File: src/rtl/mem_arbiter_if.sv
// mem_arbiter_if: requester and RAM signals around the memory arbiter
interface mem_arbiter_if #(parameter int ADDR_W = 32, parameter int DATA_W = 32);
   logic              iREN, dREN, dWEN, iwait, dwait, err;
   logic [ADDR_W-1:0] iaddr, daddr, ramaddr;
   logic [DATA_W-1:0] dstore, iload, dload, ramstore, ramload;
   logic              ramREN, ramWEN, ram_ready, ram_error;
   modport slave (
      input  iREN, iaddr, dREN, dWEN, daddr, dstore, ramload, ram_ready, ram_error,
      output iwait, dwait, iload, dload, err, ramREN, ramWEN, ramaddr, ramstore
   );
   modport master (
      output iREN, iaddr, dREN, dWEN, daddr, dstore, ramload, ram_ready, ram_error,
      input  iwait, dwait, iload, dload, err, ramREN, ramWEN, ramaddr, ramstore
   );
endinterface

File: src/rtl/mem_arbiter.sv
// mem_arbiter: shares one RAM port between fetch and data, data first with anti-starvation
module mem_arbiter #(
   parameter int ADDR_W       = 32,
   parameter int DATA_W       = 32,
   parameter int STARVE_LIMIT = 4
) (
   input logic CLK,
   input logic nRST,
   mem_arbiter_if.slave bus
);
   localparam int SW = $clog2(STARVE_LIMIT + 1);
   typedef enum logic [1:0] {IDLE, IBUSY, DBUSY} state_t;
   state_t            state, next_state;
   logic [SW-1:0]     starve_cnt;
   logic [ADDR_W-1:0] addr;
   logic [DATA_W-1:0] store;
   logic              op_w, d_req, d_grant, i_grant, done, starved;
   assign d_req   = bus.dREN | bus.dWEN;
   assign starved = bus.iREN & (starve_cnt == SW'(STARVE_LIMIT));
   always_comb begin
      d_grant    = (state == IDLE) & d_req & ~starved;
      i_grant    = (state == IDLE) & ~d_grant & bus.iREN;
      done       = (state != IDLE) & (bus.ram_ready | bus.ram_error);
      next_state = d_grant ? DBUSY : i_grant ? IBUSY : done ? IDLE : state;
   end
   always_ff @(posedge CLK or negedge nRST) begin
      if (!nRST) begin
         state      <= IDLE;
         starve_cnt <= '0;
         addr       <= '0;
         store      <= '0;
         op_w       <= 1'b0;
      end else begin
         state <= next_state;
         if (d_grant) begin
            addr  <= bus.daddr;
            store <= bus.dstore;
            op_w  <= bus.dWEN;
         end else if (i_grant) begin
            addr  <= bus.iaddr;
            store <= '0;
            op_w  <= 1'b0;
         end
         // fetch waiting counts data wins; any fetch grant or idle fetch side resets it
         if (i_grant || (state == IDLE && !bus.iREN))
            starve_cnt <= '0;
         else if (d_grant && starve_cnt != SW'(STARVE_LIMIT))
            starve_cnt <= starve_cnt + 1'b1;
      end
   end
   assign bus.iwait    = bus.iREN & ~((state == IBUSY) & done);
   assign bus.dwait    = d_req & ~((state == DBUSY) & done);
   assign bus.iload    = (state == IBUSY && bus.ram_ready && !bus.ram_error) ? bus.ramload : '0;
   assign bus.dload    = (state == DBUSY && bus.ram_ready && !bus.ram_error) ? bus.ramload : '0;
   assign bus.err      = (done & bus.ram_error) | (d_grant & bus.dREN & bus.dWEN);
   assign bus.ramREN   = (state == IBUSY) | ((state == DBUSY) & ~op_w);
   assign bus.ramWEN   = (state == DBUSY) & op_w;
   assign bus.ramaddr  = addr;
   assign bus.ramstore = store;
endmodule

File: src/flat_wrapper.sv
// flat-port wrapper written by rule: the top's interface ports become plain ports
module mem_arbiter_flat 
#(
   parameter int ADDR_W       = 32,
   parameter int DATA_W       = 32,
   parameter int STARVE_LIMIT = 4
)
  (CLK, nRST, bus_iREN, bus_iaddr, bus_dREN, bus_dWEN, bus_daddr, bus_dstore, bus_ramload, bus_ram_ready, bus_ram_error, bus_iwait, bus_dwait, bus_iload, bus_dload, bus_err, bus_ramREN, bus_ramWEN, bus_ramaddr, bus_ramstore);
  mem_arbiter_if #(.ADDR_W(ADDR_W), .DATA_W(DATA_W)) bus_i ();
  input logic CLK;
  input logic nRST;
  input wire logic [$bits(bus_i.iREN)-1:0] bus_iREN;
  input wire logic [$bits(bus_i.iaddr)-1:0] bus_iaddr;
  input wire logic [$bits(bus_i.dREN)-1:0] bus_dREN;
  input wire logic [$bits(bus_i.dWEN)-1:0] bus_dWEN;
  input wire logic [$bits(bus_i.daddr)-1:0] bus_daddr;
  input wire logic [$bits(bus_i.dstore)-1:0] bus_dstore;
  input wire logic [$bits(bus_i.ramload)-1:0] bus_ramload;
  input wire logic [$bits(bus_i.ram_ready)-1:0] bus_ram_ready;
  input wire logic [$bits(bus_i.ram_error)-1:0] bus_ram_error;
  output wire logic [$bits(bus_i.iwait)-1:0] bus_iwait;
  output wire logic [$bits(bus_i.dwait)-1:0] bus_dwait;
  output wire logic [$bits(bus_i.iload)-1:0] bus_iload;
  output wire logic [$bits(bus_i.dload)-1:0] bus_dload;
  output wire logic [$bits(bus_i.err)-1:0] bus_err;
  output wire logic [$bits(bus_i.ramREN)-1:0] bus_ramREN;
  output wire logic [$bits(bus_i.ramWEN)-1:0] bus_ramWEN;
  output wire logic [$bits(bus_i.ramaddr)-1:0] bus_ramaddr;
  output wire logic [$bits(bus_i.ramstore)-1:0] bus_ramstore;
  assign bus_i.iREN = bus_iREN;
  assign bus_i.iaddr = bus_iaddr;
  assign bus_i.dREN = bus_dREN;
  assign bus_i.dWEN = bus_dWEN;
  assign bus_i.daddr = bus_daddr;
  assign bus_i.dstore = bus_dstore;
  assign bus_i.ramload = bus_ramload;
  assign bus_i.ram_ready = bus_ram_ready;
  assign bus_i.ram_error = bus_ram_error;
  assign bus_iwait = bus_i.iwait;
  assign bus_dwait = bus_i.dwait;
  assign bus_iload = bus_i.iload;
  assign bus_dload = bus_i.dload;
  assign bus_err = bus_i.err;
  assign bus_ramREN = bus_i.ramREN;
  assign bus_ramWEN = bus_i.ramWEN;
  assign bus_ramaddr = bus_i.ramaddr;
  assign bus_ramstore = bus_i.ramstore;
  mem_arbiter #(.ADDR_W(ADDR_W), .DATA_W(DATA_W), .STARVE_LIMIT(STARVE_LIMIT)) u_core (.CLK(CLK), .nRST(nRST), .bus(bus_i));
endmodule
File: config.mk
export PLATFORM = asap7
export DESIGN_NAME = mem_arbiter_flat
export DESIGN_NICKNAME = d
export VERILOG_FILES = /design/src/rtl/mem_arbiter_if.sv /design/src/rtl/mem_arbiter.sv /design/src/flat_wrapper.sv
export SDC_FILE = /design/constraint.sdc
export NUM_CORES = 1
export LEC_CHECK = 0
export ABC_CLOCK_PERIOD_IN_PS = 360
export BUFFER_PORTS_ARGS = -buffer_cell BUFx2_ASAP7_75t_R
export CORE_UTILIZATION = 45
export CORNER = TC
export CTS_CLUSTER_SIZE = 8
export DETAILED_ROUTE_END_ITERATION = 10
export PLACE_DENSITY = 0.88
export RECOVER_POWER = 50
export REMOVE_ABC_BUFFERS = 1
export SYNTH_ARGS = -nofsm -noshare
export SYNTH_HDL_FRONTEND = slang
export SYNTH_SLANG_ARGS = --single-unit
File: constraint.sdc
# times in ps, capacitances in fF
create_clock -name CLK -period 360 [get_ports CLK]
set_clock_uncertainty 15 [all_clocks]
set_input_delay 54 -clock CLK [delete_from_list [all_inputs] [get_ports CLK]]
set_output_delay 54 -clock CLK [all_outputs]
set_load 1 [all_outputs]
Word-level counts from Yosys, hierarchy flattened

Cells that the tools add are included.

$add $sub $neg: 1
Equal/unequal tests: 4
Multiplexer cells: 13
Bitwise logic cells: 24
Reduce and logical (&&, ||, !) cells: 14

Operators by type and width:

| cell                | number |
|---|---|
| $mux 32             | 6 |
| $and 1x1->1         | 15 |
| $logic_and 1x1->1   | 6 |
| $mux 2              | 3 |
| $mux 3              | 2 |
| $reduce_bool 2->1   | 3 |
| $not 1->1           | 5 |
| $or 1x1->1          | 4 |
| $add 3x1->3 const B | 1 |
| $eq 3x3->1 const B  | 1 |
| $ne 3x3->1 const B  | 1 |
| $reduce_bool 3->1   | 1 |
| $eq 2x1->1 const B  | 1 |
| $eq 2x2->1 const B  | 1 |
| $logic_not 1->1     | 2 |
| $logic_not 2->1     | 1 |
| $mux 1              | 2 |
| $logic_or 1x1->1    | 1 |

Register bits: 70
Input bits: 135
Output and inout port bits: 133
Logic and storage cells: 61

Depth between registers and ports, before layout

Gate-level depths: netlist of run 1.

Depth after elaboration: 9
Depth in mapped cells: 7
Mapped depth without buffers: 4

Worst setup path before layout of run 1

Ideal clock, no wire load.

Kind: reg-to-output
Start: reg u_core.state[0]
End: out bus_err
Arrival: 230.6 ps
Data required time: 291.0 ps
Path slack: 60.4 ps
Stages on the path, launching flop included: 6
Buffers on the path: 2
Path through: DFFASRHQNx1 BUFx6f OA211x2 OA31x2 BUFx3 AO32x1

Longest elaborated chain between the ends: 6
Elaborated cells between the ends (all ways): 9
Those cells by class: bitwise (7); reduce/logical (2)

Ends and longest elaborated chain:

| what                      | RTL line           | text |
|---|---|---|
| from (decl)               | mem_arbiter.sv:13  | `state_t state, next_state;` |
| from (signal assigned)    | mem_arbiter.sv:34  | `state <= next_state;` |
| $logic_not 2->1           | mem_arbiter.sv:21  | `d_grant = (state == IDLE) & d_req & ~starved;` |
| $and 1x1->1 (2 in series) | mem_arbiter.sv:21  |  |
| $and 1x1->1 (2 in series) | mem_arbiter.sv:55  | `assign bus.err = (done & bus.ram_error) \| (d_grant & bus.dREN & bus.dWEN);` |
| $or 1x1->1 (*)            | mem_arbiter.sv:55  |  |
| to (decl)                 | flat_wrapper.sv:25 | `output wire logic [$bits(bus_i.err)-1:0] bus_err;` |

Mark *: on every way between the ends. The rest lies on a longest branch, timed or not.

Worst setup path after layout of run 1

Start: reg u_core.state[1]
End: out bus_err

The elaborated chain is that of the path after synthesis.

==> results.json, run 1 <==
{
  "synth_xor_area_share_pct": 0.262,
  "startpoint": "u_core.state[1]",
  "pre_cts_ws_ps": 56.0,
  "clk_pin_slew_ps": 22,
  "worst_pin_slew_ps": 173,
  "ys_warn_count": 1,
  "r2r-end": "u_core.bus.ramaddr[30]",
  "io_buffers": 267,
  "num_vias": 5764,
  "drc_errors": 0,
  "cpLargestDelayFamily": "compound AO/OA/AOI/OAI gates",
  "htreeDepth": 3,
  "cts_tree": "done",
  "grt_pass1_wl_mm": 2.63,
  "fin_cells": 975,
  "drt_iter0_markers": 83,
  "cp_num_buf_inv": 2,
  "fin_area_sq_um": 91.6,
  "placed_cell_area_sq_um": 84.5,
  "synth_compound_area_share_pct": 14.1,
  "drtAntennaViolNets": 0,
  "relSlewSlack_pct": 46.0,
  "ios": 268,
  "setup_ws_ps": 4.94,
  "critical_path_class": "flip-flop to output port",
  "slew_violations": 0,
  "fill_cells": 677,
  "hp-class": "input port to flip-flop",
  "cts_root_buf": "BUFx4",
  "cts_buffers": 9,
  "synth_most_common_cell": "AND2x2",
  "dp_hpwl_mm": 1.26,
  "period_share_pct": 98.6,
  "yosys.area.top_type": "DFFASRHQNx1",
  "diodes": 0,
  "die_h_um": 13.7,
  "cap_violations": 0,
  "grt.overflow.total": 0,
  "syn_area_sq_um": 61.2,
  "setup_viol": 0,
  "drive_gt1_share_pct": 59.3,
  "worstSetupStartpointType": "flip-flop",
  "cts_buffer_depth": 2,
  "syn_inst": 495,
  "p_per_area_nw_per_um2": 15700,
  "track_usage_pct": 11.0,
  "timing.rr.start": "u_core.state[1]",
  "grt_setup_unrepaired": "yes",
  "die_x_um": 13.7,
  "crit_slowest_cell": "DFFASRHQNx1",
  "synth_area_leaders": "DFFASRHQNx1 43%, AND2x2 19%, OR3x1 9.4%",
  "wl_mm": 1.71,
  "rr_worst_depth": 7,
  "grt_pass1_vias": 5505,
  "fin_nets": 1022,
  "wire_per_inst_um": 1.75,
  "num_rows": 42,
  "cts.sinks": 70,
  "async_reset_ff_share_pct": 100,
  "max_freq_mhz": 2820,
  "via_per_inst": 5.91,
  "seq_area_frac_synth_pct": 43.4,
  "design.core.area_sq_um": 132,
  "synth_seq_cells": 70,
  "synthFlopType": "DFFASRHQNx1",
  "die_area_sq_um": 187,
  "path_depth": 5,
  "synth.avg_cell_area_sq_um": 0.124,
  "path_cells": "BUFx3 -> OA211x2 -> OA31x2 -> AO32x1 -> BUFx2",
  "dr.pass1.iters": 4,
  "outcome": "finished clean",
  "synth_common_cells": "130 x AND2x2, 103 x INVx1, 70 x DFFASRHQNx1",
  "worst_path_largest_cell_delay_ps": 74,
  "place.gp.congestion": 0.575,
  "layout_min_cycle_time_ps": 355,
  "synthAdderAreaFrac_pct": 0,
  "vdd_drop_max_v": 0.00434,
  "ys_types": 23,
  "arrival_ps": 286,
  "endpoint": "bus_err",
  "place_inst": 893,
  "endpoint_kind": "output port",
  "crit_fanout": 4,
  "area_growth_pct": 49.8,
  "p_leak_uw": 0.0756,
  "reg2reg_slack_ps": 27,
  "start_util_pct": 46.5,
  "final_hold_viol_count": 0,
  "clk_latency_ps": 62,
  "synth_comb_area_leader": "simple AND/OR/NAND/NOR gates",
  "grt_max_degree": 66,
  "synthSimpleGateAreaFrac_pct": 30.3,
  "worst-endpoint-required_ps": 291,
  "synth_top_area_share_pct": 43.4
}
==> state kept, by name (all words and copies together) (netlist names) <==
| name | count |
|---|---|
| u_core.bus.ramaddr | 32 |
| u_core.bus.ramstore | 32 |
| u_core.op_w | 1 |
| u_core.starve_cnt | 3 |
| u_core.state | 2 |
==> worst min-delay path by stage <==
| stage | end | depth (start not counted) | start |
|---|---|---|---|
| after floorplan | u_core.bus.ramaddr[0] | 0 | nRST |
| after global placement | u_core.bus.ramstore[29] | 2 | u_core.bus.ramstore[29] |
| after detailed placement | u_core.bus.ramstore[12] | 2 | u_core.bus.ramstore[12] |
| after CTS | u_core.op_w | 3 | bus_dWEN |
| after global routing | u_core.op_w | 3 | bus_dWEN |
| final | u_core.op_w | 3 | bus_dWEN |
==> cells in the final DEF, fill, tap and decap left out <==
master | netlist | final
BUFx2 | 20 | 305
AND2x2 | 130 | 130
INVx1 | 103 | 102
DFFASRHQNx1 | 70 | 70
TIEHIx1 | 1 | 70
OR3x1 | 66 | 66
OAI21x1 | 34 | 34
BUFx3 | 7 | 33
OA21x2 | 31 | 31
BUFx4 | 0 | 9
AO21x1 | 7 | 7
BUFx6f | 5 | 5
NAND2x1 | 4 | 4
NOR2x1 | 3 | 3
AND3x1 | 3 | 3
BUFx8 | 0 | 3
AND4x2 | 2 | 2
OA211x2 | 2 | 2
INVx2 | 0 | 1
AND4x1 | 1 | 1
OA22x2 | 1 | 1
OA31x2 | 1 | 1
AO32x1 | 1 | 1
NAND3x1 | 1 | 1
AOI211x1 | 1 | 1
XNOR2x2 | 1 | 1
BUFx10 | 0 | 1
INVx3 | 0 | 1
INVx4 | 0 | 1
BUFx5 | 0 | 1
==> cell families (layout without fill, tap and decap cells) <==
kind of cell	count (synthesis)	after routing
and+or+nand+nor	210	210
buffers and inverters	135	462
xor gates and xnor gates	1	1
DFF	70	70
other	1	70
AOI/OAI and AO/OA	78	78
==> per-layer routing <==
layer / wire length, um / vias up / part of all wire (%) / GRT usage, %
M2: 528 / 2862 / 31 / 22.7
M5: 143 / 0 / 8.4 / 4.77
M1: - / 2226 / - / -
M4: 240 / 167 / 14 / 4.79
M7: 0 / - / 0 / 0
M3: 799 / 509 / 47 / 22.1
M6: 0 / 0 / 0 / 0
==> stage by stage <==
step	TNS, ps	hold WS, ps	total power (uW)	utilization [%]
finish	0	1.08	1440	69.6
global route	-35.7	0.403	1500	69.6
CTS	-0.670	0.830	1440	69.3
detailed placement	0	52.6	1260	64.2
global placement	0	53.2	1250	64.2
floorplan	-1315	17.8	1010	-
==> report_power, final <==
part | internal (uW) | switching [uW]
sequential | 386 | 54.2
combinational | 446 | 389
clock | 86.5 | 80.1
total | 918 | 523
==> area by class of cell <==
type / instances / area [sq um] / share of cell area, %
Tap cell: 84 / 2.45 / 2.67
Tie cell: 70 / 3.06 / 3.34
Inverter: 103 / 4.52 / 4.93
Timing Repair Buffer: 344 / 26.0 / 28.3
Clock buffer: 13 / 1.65 / 1.80
Clock inverter: 2 / 0.160 / 0.175
Sequential cell: 70 / 26.5 / 29.0
Multi-Input combinational cell: 289 / 27.3 / 29.8
==> worst min-delay path, cell delays in order <==
cell and delay [ps]:
BUFx2 18, INVx1 11, OAI21x1 9
==> what timing repair did <==
item	4_1_cts	5_1_grt
endpoints found under the setup margin	35	64
hold buffers	65	0
setup buffers	2	0
endpoints found under the hold margin	68	0
gates resized for setup	1	30
pin swaps	1	28
No activity file was read; power rests on OpenSTA's default activity.
==> run 2, diff against run 1 <==
CORE_MARGIN = 3   (was not set)
==> results.json, run 2 (synthesis results as in run 1) <==
{
  "outcome": "finished clean",
  "htreeDepth": 3,
  "relSlewSlack_pct": 55.5,
  "num_vias": 5926,
  "cap_violations": 0,
  "drt_iter0_markers": 104,
  "cts_tree": "done",
  "p_leak_uw": 0.0749,
  "die_h_um": 17.7,
  "fin_nets": 1032,
  "arrival_ps": 287,
  "place.gp.congestion": 0.580,
  "crit_slowest_cell": "DFFASRHQNx1",
  "seq_area_sq_um": 26.5,
  "setup_viol": 0,
  "place_inst": 896,
  "fin_setup_tns_ps": 0,
  "clk_latency_ps": 62,
  "drc_errors": 0,
  "path_cells": "BUFx3 -> OA211x2 -> OA31x2 -> AO32x1 -> BUFx2",
  "grt_use_m4_pct": 6.86,
  "max_freq_mhz": 2810,
  "final_cell_mix": "337 x BUFx2, 130 x AND2x2, 102 x INVx1, 70 x DFFASRHQNx1, 70 x TIEHIx1",
  "drtAntennaViolNets": 0,
  "dp_hpwl_mm": 1.89,
  "wire_per_inst_um": 2.39,
  "track_usage_pct": 8.85,
  "wirelength_m2_um": 622,
  "die_area_sq_um": 312,
  "clk_pin_slew_ps": 24,
  "worstSetupStartpointType": "flip-flop",
  "critical_path_class": "flip-flop to output port",
  "area_growth_pct": 50.5,
  "fill_cells": 692,
  "wl_m4_um": 432,
  "vdd_drop_max_v": 0.00409,
  "p_total_uw": 1470,
  "grt_use_m2_pct": 14.9,
  "worst_pin_slew_ps": 142,
  "design.core.area_sq_um": 132,
  "final_hold_viol_count": 0,
  "cts_buffer_depth": 2,
  "grt_pass1_vias": 5744,
  "p_per_area_nw_per_um2": 15900,
  "slew_violations": 0,
  "num_rows": 42,
  "grt_setup_unrepaired": "yes",
  "multi_input_area_sq_um": 27.4,
  "via_per_inst": 6.01,
  "wl_m3_um": 997,
  "wl_mm": 2.35,
  "grt_pass1_wl_mm": 3.38,
  "dr.pass1.iters": 3,
  "crit_fanout": 3,
  "cts.sinks": 70,
  "ios": 268,
  "drive_gt1_share_pct": 59.8,
  "endpoint_kind": "output port",
  "hp-class": "input port to flip-flop",
  "grt.overflow.total": 0,
  "io_buffers": 267,
  "start_util_pct": 46.5,
  "use_m3_pct": 16.4,
  "grt_max_degree": 46,
  "final_common_cell": "BUFx2",
  "cts_buffers": 9,
  "fin_cells": 986,
  "hold_ws_ps": 7.69,
  "worst-endpoint-required_ps": 291,
  "die_x_um": 17.7,
  "worst_path_largest_cell_delay_ps": 73,
  "layout_min_cycle_time_ps": 356,
  "cts_root_buf": "BUFx4",
  "top_usage_layer": "M3",
  "period_share_pct": 99.0,
  "diodes": 0
}
==> run 2: changes by cell type in the layout (fill, tap and decap cells not counted), moves of 2 or more <==
cell	previous run	this run
INVx5	0	2
BUFx3	33	13
BUFx2	305	337
BUFx8	3	0
BUFx6f	5	2
BUFx10	1	4
==> run 2: final timing paths <==
check,startpoint,cells after the start,slack [ps],to
max in group asynchronous,nRST,3,260,u_core.bus.ramstore[9]
setup / recovery,u_core.state[1],5,4,bus_err
setup reg to reg,u_core.state[1],7,27,u_core.bus.ramstore[14]
hold / removal,bus_dstore[28],4,8,u_core.bus.ramstore[28]
min in group asynchronous,nRST,3,12,u_core.bus.ramaddr[3]
hold reg to reg,u_core.bus.ramstore[23],2,52,u_core.bus.ramstore[23]
==> run 2: timing repair <==
action,CTS,global route
setup buffers,4,2
resized for setup,0,4
pin swaps,1,0
cloned,1,0
endpoints found under the setup margin,65,49
hold endpoints to repair,77,0
hold buffers,67,0
==> run 2: where the power goes <==
part	switching (uW)	total, uW	internal, uW
Combinational	404	858	454
Clock	84.0	171	86.8
Sequential	53.3	439	385
==> run 2: cell type report <==
type                    count  area share [%]
well taps                  84            2.66
clock buffers              13            1.74
inverters                 103            4.91
tie cells                  70            3.32
repair buffers            353            28.5
multi-input cells         290            29.8
flip-flops and latches     70            28.8
clock inverters             3           0.301
==> run 2: routing by layer <==
metal  up-vias  share of wire (%)
M1        2250                  -
M2        2967                 26
M3         529                 42
M4         180                 18
M5           0                 13
M6           0                  0
M7           -                  0
==> run 2: per-stage QoR <==
| step | instance area (sq um) | setup WS, ps | utilization, % |
|---|---|---|---|
| after floorplan | 61.4 | -41.0 | - |
| after global placement | 84.8 | 44.0 | 64.4 |
| after detailed placement | 84.8 | 39.9 | 64.4 |
| after CTS | 92.0 | 0.328 | 69.9 |
| after global routing | 92.1 | -4.07 | 70.0 |
| final | 92.1 | 3.71 | 70.0 |
==> run 2: critical path: cells and delay by family, from the launching register on <==
family,cells,cell delay [ps]
AO/OA/AOI/OAI,3,104
flip-flops,1,73
buffers and inverters,2,49
==> run 3, diff against run 2 <==
==> constraint.sdc (replaced) <==
# times in ps, capacitances in fF
create_clock -name CLK -period 360 [get_ports CLK]
set_clock_uncertainty 15 [all_clocks]
set_input_delay 72 -clock CLK [delete_from_list [all_inputs] [get_ports CLK]]
set_output_delay 72 -clock CLK [all_outputs]
set_load 1 [all_outputs]
==> results.json, run 3 (synthesis results as in run 1) <==
{
  "grt_use_m4_pct": 7.83,
  "crit_fanout": 3,
  "placed_cell_area_sq_um": 84.5,
  "arrival_ps": 278,
  "top_usage_layer": "M3",
  "use_m3_pct": 14.0,
  "worstSetupStartpointType": "flip-flop",
  "cts_buffer_depth": 2,
  "track_usage_pct": 8.41,
  "holdBufCountCts": 0,
  "final_common_cell": "BUFx2",
  "num_vias": 5597,
  "cts_tree": "done",
  "htreeDepth": 3,
  "layout_min_cycle_time_ps": 365,
  "p_total_uw": 1470,
  "clk_pin_slew_ps": 23,
  "p_per_area_nw_per_um2": 16700,
  "slew_violations": 54,
  "final_cell_mix": "266 x BUFx2, 130 x AND2x2, 101 x INVx1, 70 x DFFASRHQNx1, 70 x TIEHIx1",
  "wire_per_inst_um": 2.47,
  "cts.sinks": 70,
  "grt_setup_unrepaired": "yes",
  "p_int_uw": 933,
  "fin_cells": 922,
  "outcome": "finished with violations",
  "seqPwrFrac_pct": 29.8,
  "dp_hpwl_mm": 1.83,
  "diodes": 0,
  "drc_errors": 0,
  "place.gp.congestion": 0.562,
  "final_hold_viol_count": 0,
  "start_util_pct": 46.5,
  "wl_mm": 2.27,
  "fin_setup_tns_ps": -5.48,
  "violations": "max-slew violations, negative setup slack",
  "via_per_inst": 6.07,
  "setup_ws_ps": -5.48,
  "die_area_sq_um": 312,
  "design.core.area_sq_um": 132,
  "reg2reg_slack_ps": 7,
  "fin_nets": 968,
  "power_switching_uw": 534,
  "power_frac_clock_pct": 12.3,
  "grt_pass1_vias": 5247,
  "grt.overflow.total": 0,
  "cts_root_buf": "BUFx4",
  "dr.pass1.iters": 3,
  "fin_area_sq_um": 87.9,
  "die_x_um": 17.7,
  "swShare_pct": 36.4,
  "grt_use_m2_pct": 14.0,
  "drt_iter0_markers": 97,
  "worst-endpoint-required_ps": 273,
  "io_buffers": 267,
  "ios": 268,
  "combinationalPowerShare_pct": 57.8,
  "num_rows": 42,
  "drtAntennaViolNets": 0,
  "max_freq_mhz": 2740,
  "cts_buffers": 9,
  "grt_max_degree": 71,
  "worst_pin_slew_ps": 336,
  "relSlewSlack_pct": -4.86,
  "vdd_drop_max_v": 0.00521,
  "place_inst": 894,
  "period_share_pct": 102,
  "p_leak_uw": 0.0715,
  "area_growth_pct": 43.6,
  "die_h_um": 17.7,
  "endpoint_kind": "output port",
  "setup_viol": 1,
  "critical_path_class": "flip-flop to output port",
  "clk_latency_ps": 62,
  "cap_violations": 0,
  "drive_gt1_share_pct": 56.9,
  "hp-class": "input port to flip-flop",
  "grt_pass1_wl_mm": 3.17
}
==> run 3: changes by cell type in the layout (fill, tap and decap cells not counted), moves of 2 or more <==
cell    previous run  this run
AND4x2             3         6
BUFx10             4         2
BUFx2            337       266
BUFx3             13        16
BUFx6f             2         6
BUFx8              0         3
INVx5              2         0
==> run 3: worst max-delay path: stages (launching register included) <==
cell	delay, ps
DFFASRHQNx1	72
BUFx3	27
OA211x2	38
OA31x2	30
AO32x1	29
BUFx3	19
==> run 3: metrics by stage <==
step / worst slack (ps) / util, % / hold slack, ps
global placement: 35.3 / 64.2 / 52.0
CTS: -4.96 / 66.2 / 6.73
detailed placement: 32.2 / 64.2 / 52.3
floorplan: -41.0 / - / 35.8
finish: -5.48 / 66.7 / 8.73
global route: -15.2 / 66.7 / 3.22
==> run 3: final timing paths <==
check,start,endpoint,cells after the start
hold / removal,bus_dstore[28],u_core.bus.ramstore[28],3
min in group asynchronous,nRST,u_core.bus.ramaddr[3],2
setup / recovery,u_core.state[1],bus_err,5
setup reg to reg,u_core.state[1],u_core.bus.ramstore[14],7
hold reg to reg,u_core.bus.ramstore[23],u_core.bus.ramstore[23],2
max in group asynchronous,nRST,u_core.bus.ramaddr[21],2
==> run 3: power groups by stage <==
stage	clock network, uW	registers [uW]	logic, uW
floorplan	0	441	567
global placement	0	443	821
detailed placement	0	443	828
CTS	182	438	844
global route	192	444	898
finish	181	438	849
==> run 3: layout make-up <==
type | instances | area (sq um)
multi-input combinational | 292 | 27.7
tap | 84 | 2.45
tie | 70 | 3.06
clock inverter | 1 | 0.0875
inverter | 103 | 4.53
clock buffer | 15 | 1.92
fill | 721 | 43.8
timing repair buffer | 287 | 21.6
sequential | 70 | 26.5
==> run 3: what timing repair did <==
item,in CTS,in global routing
pin swaps,3,1
endpoints found under the setup margin,65,65
setup buffers,4,3
cloned,1,4
gates resized for setup,7,11
==> run 3: layer usage <==
layer / vias up / wire length [um]
M7: - / 0
M6: 0 / 0
M5: 0 / 327
M4: 189 / 472
M3: 513 / 883
M2: 2767 / 590
M1: 2128 / -
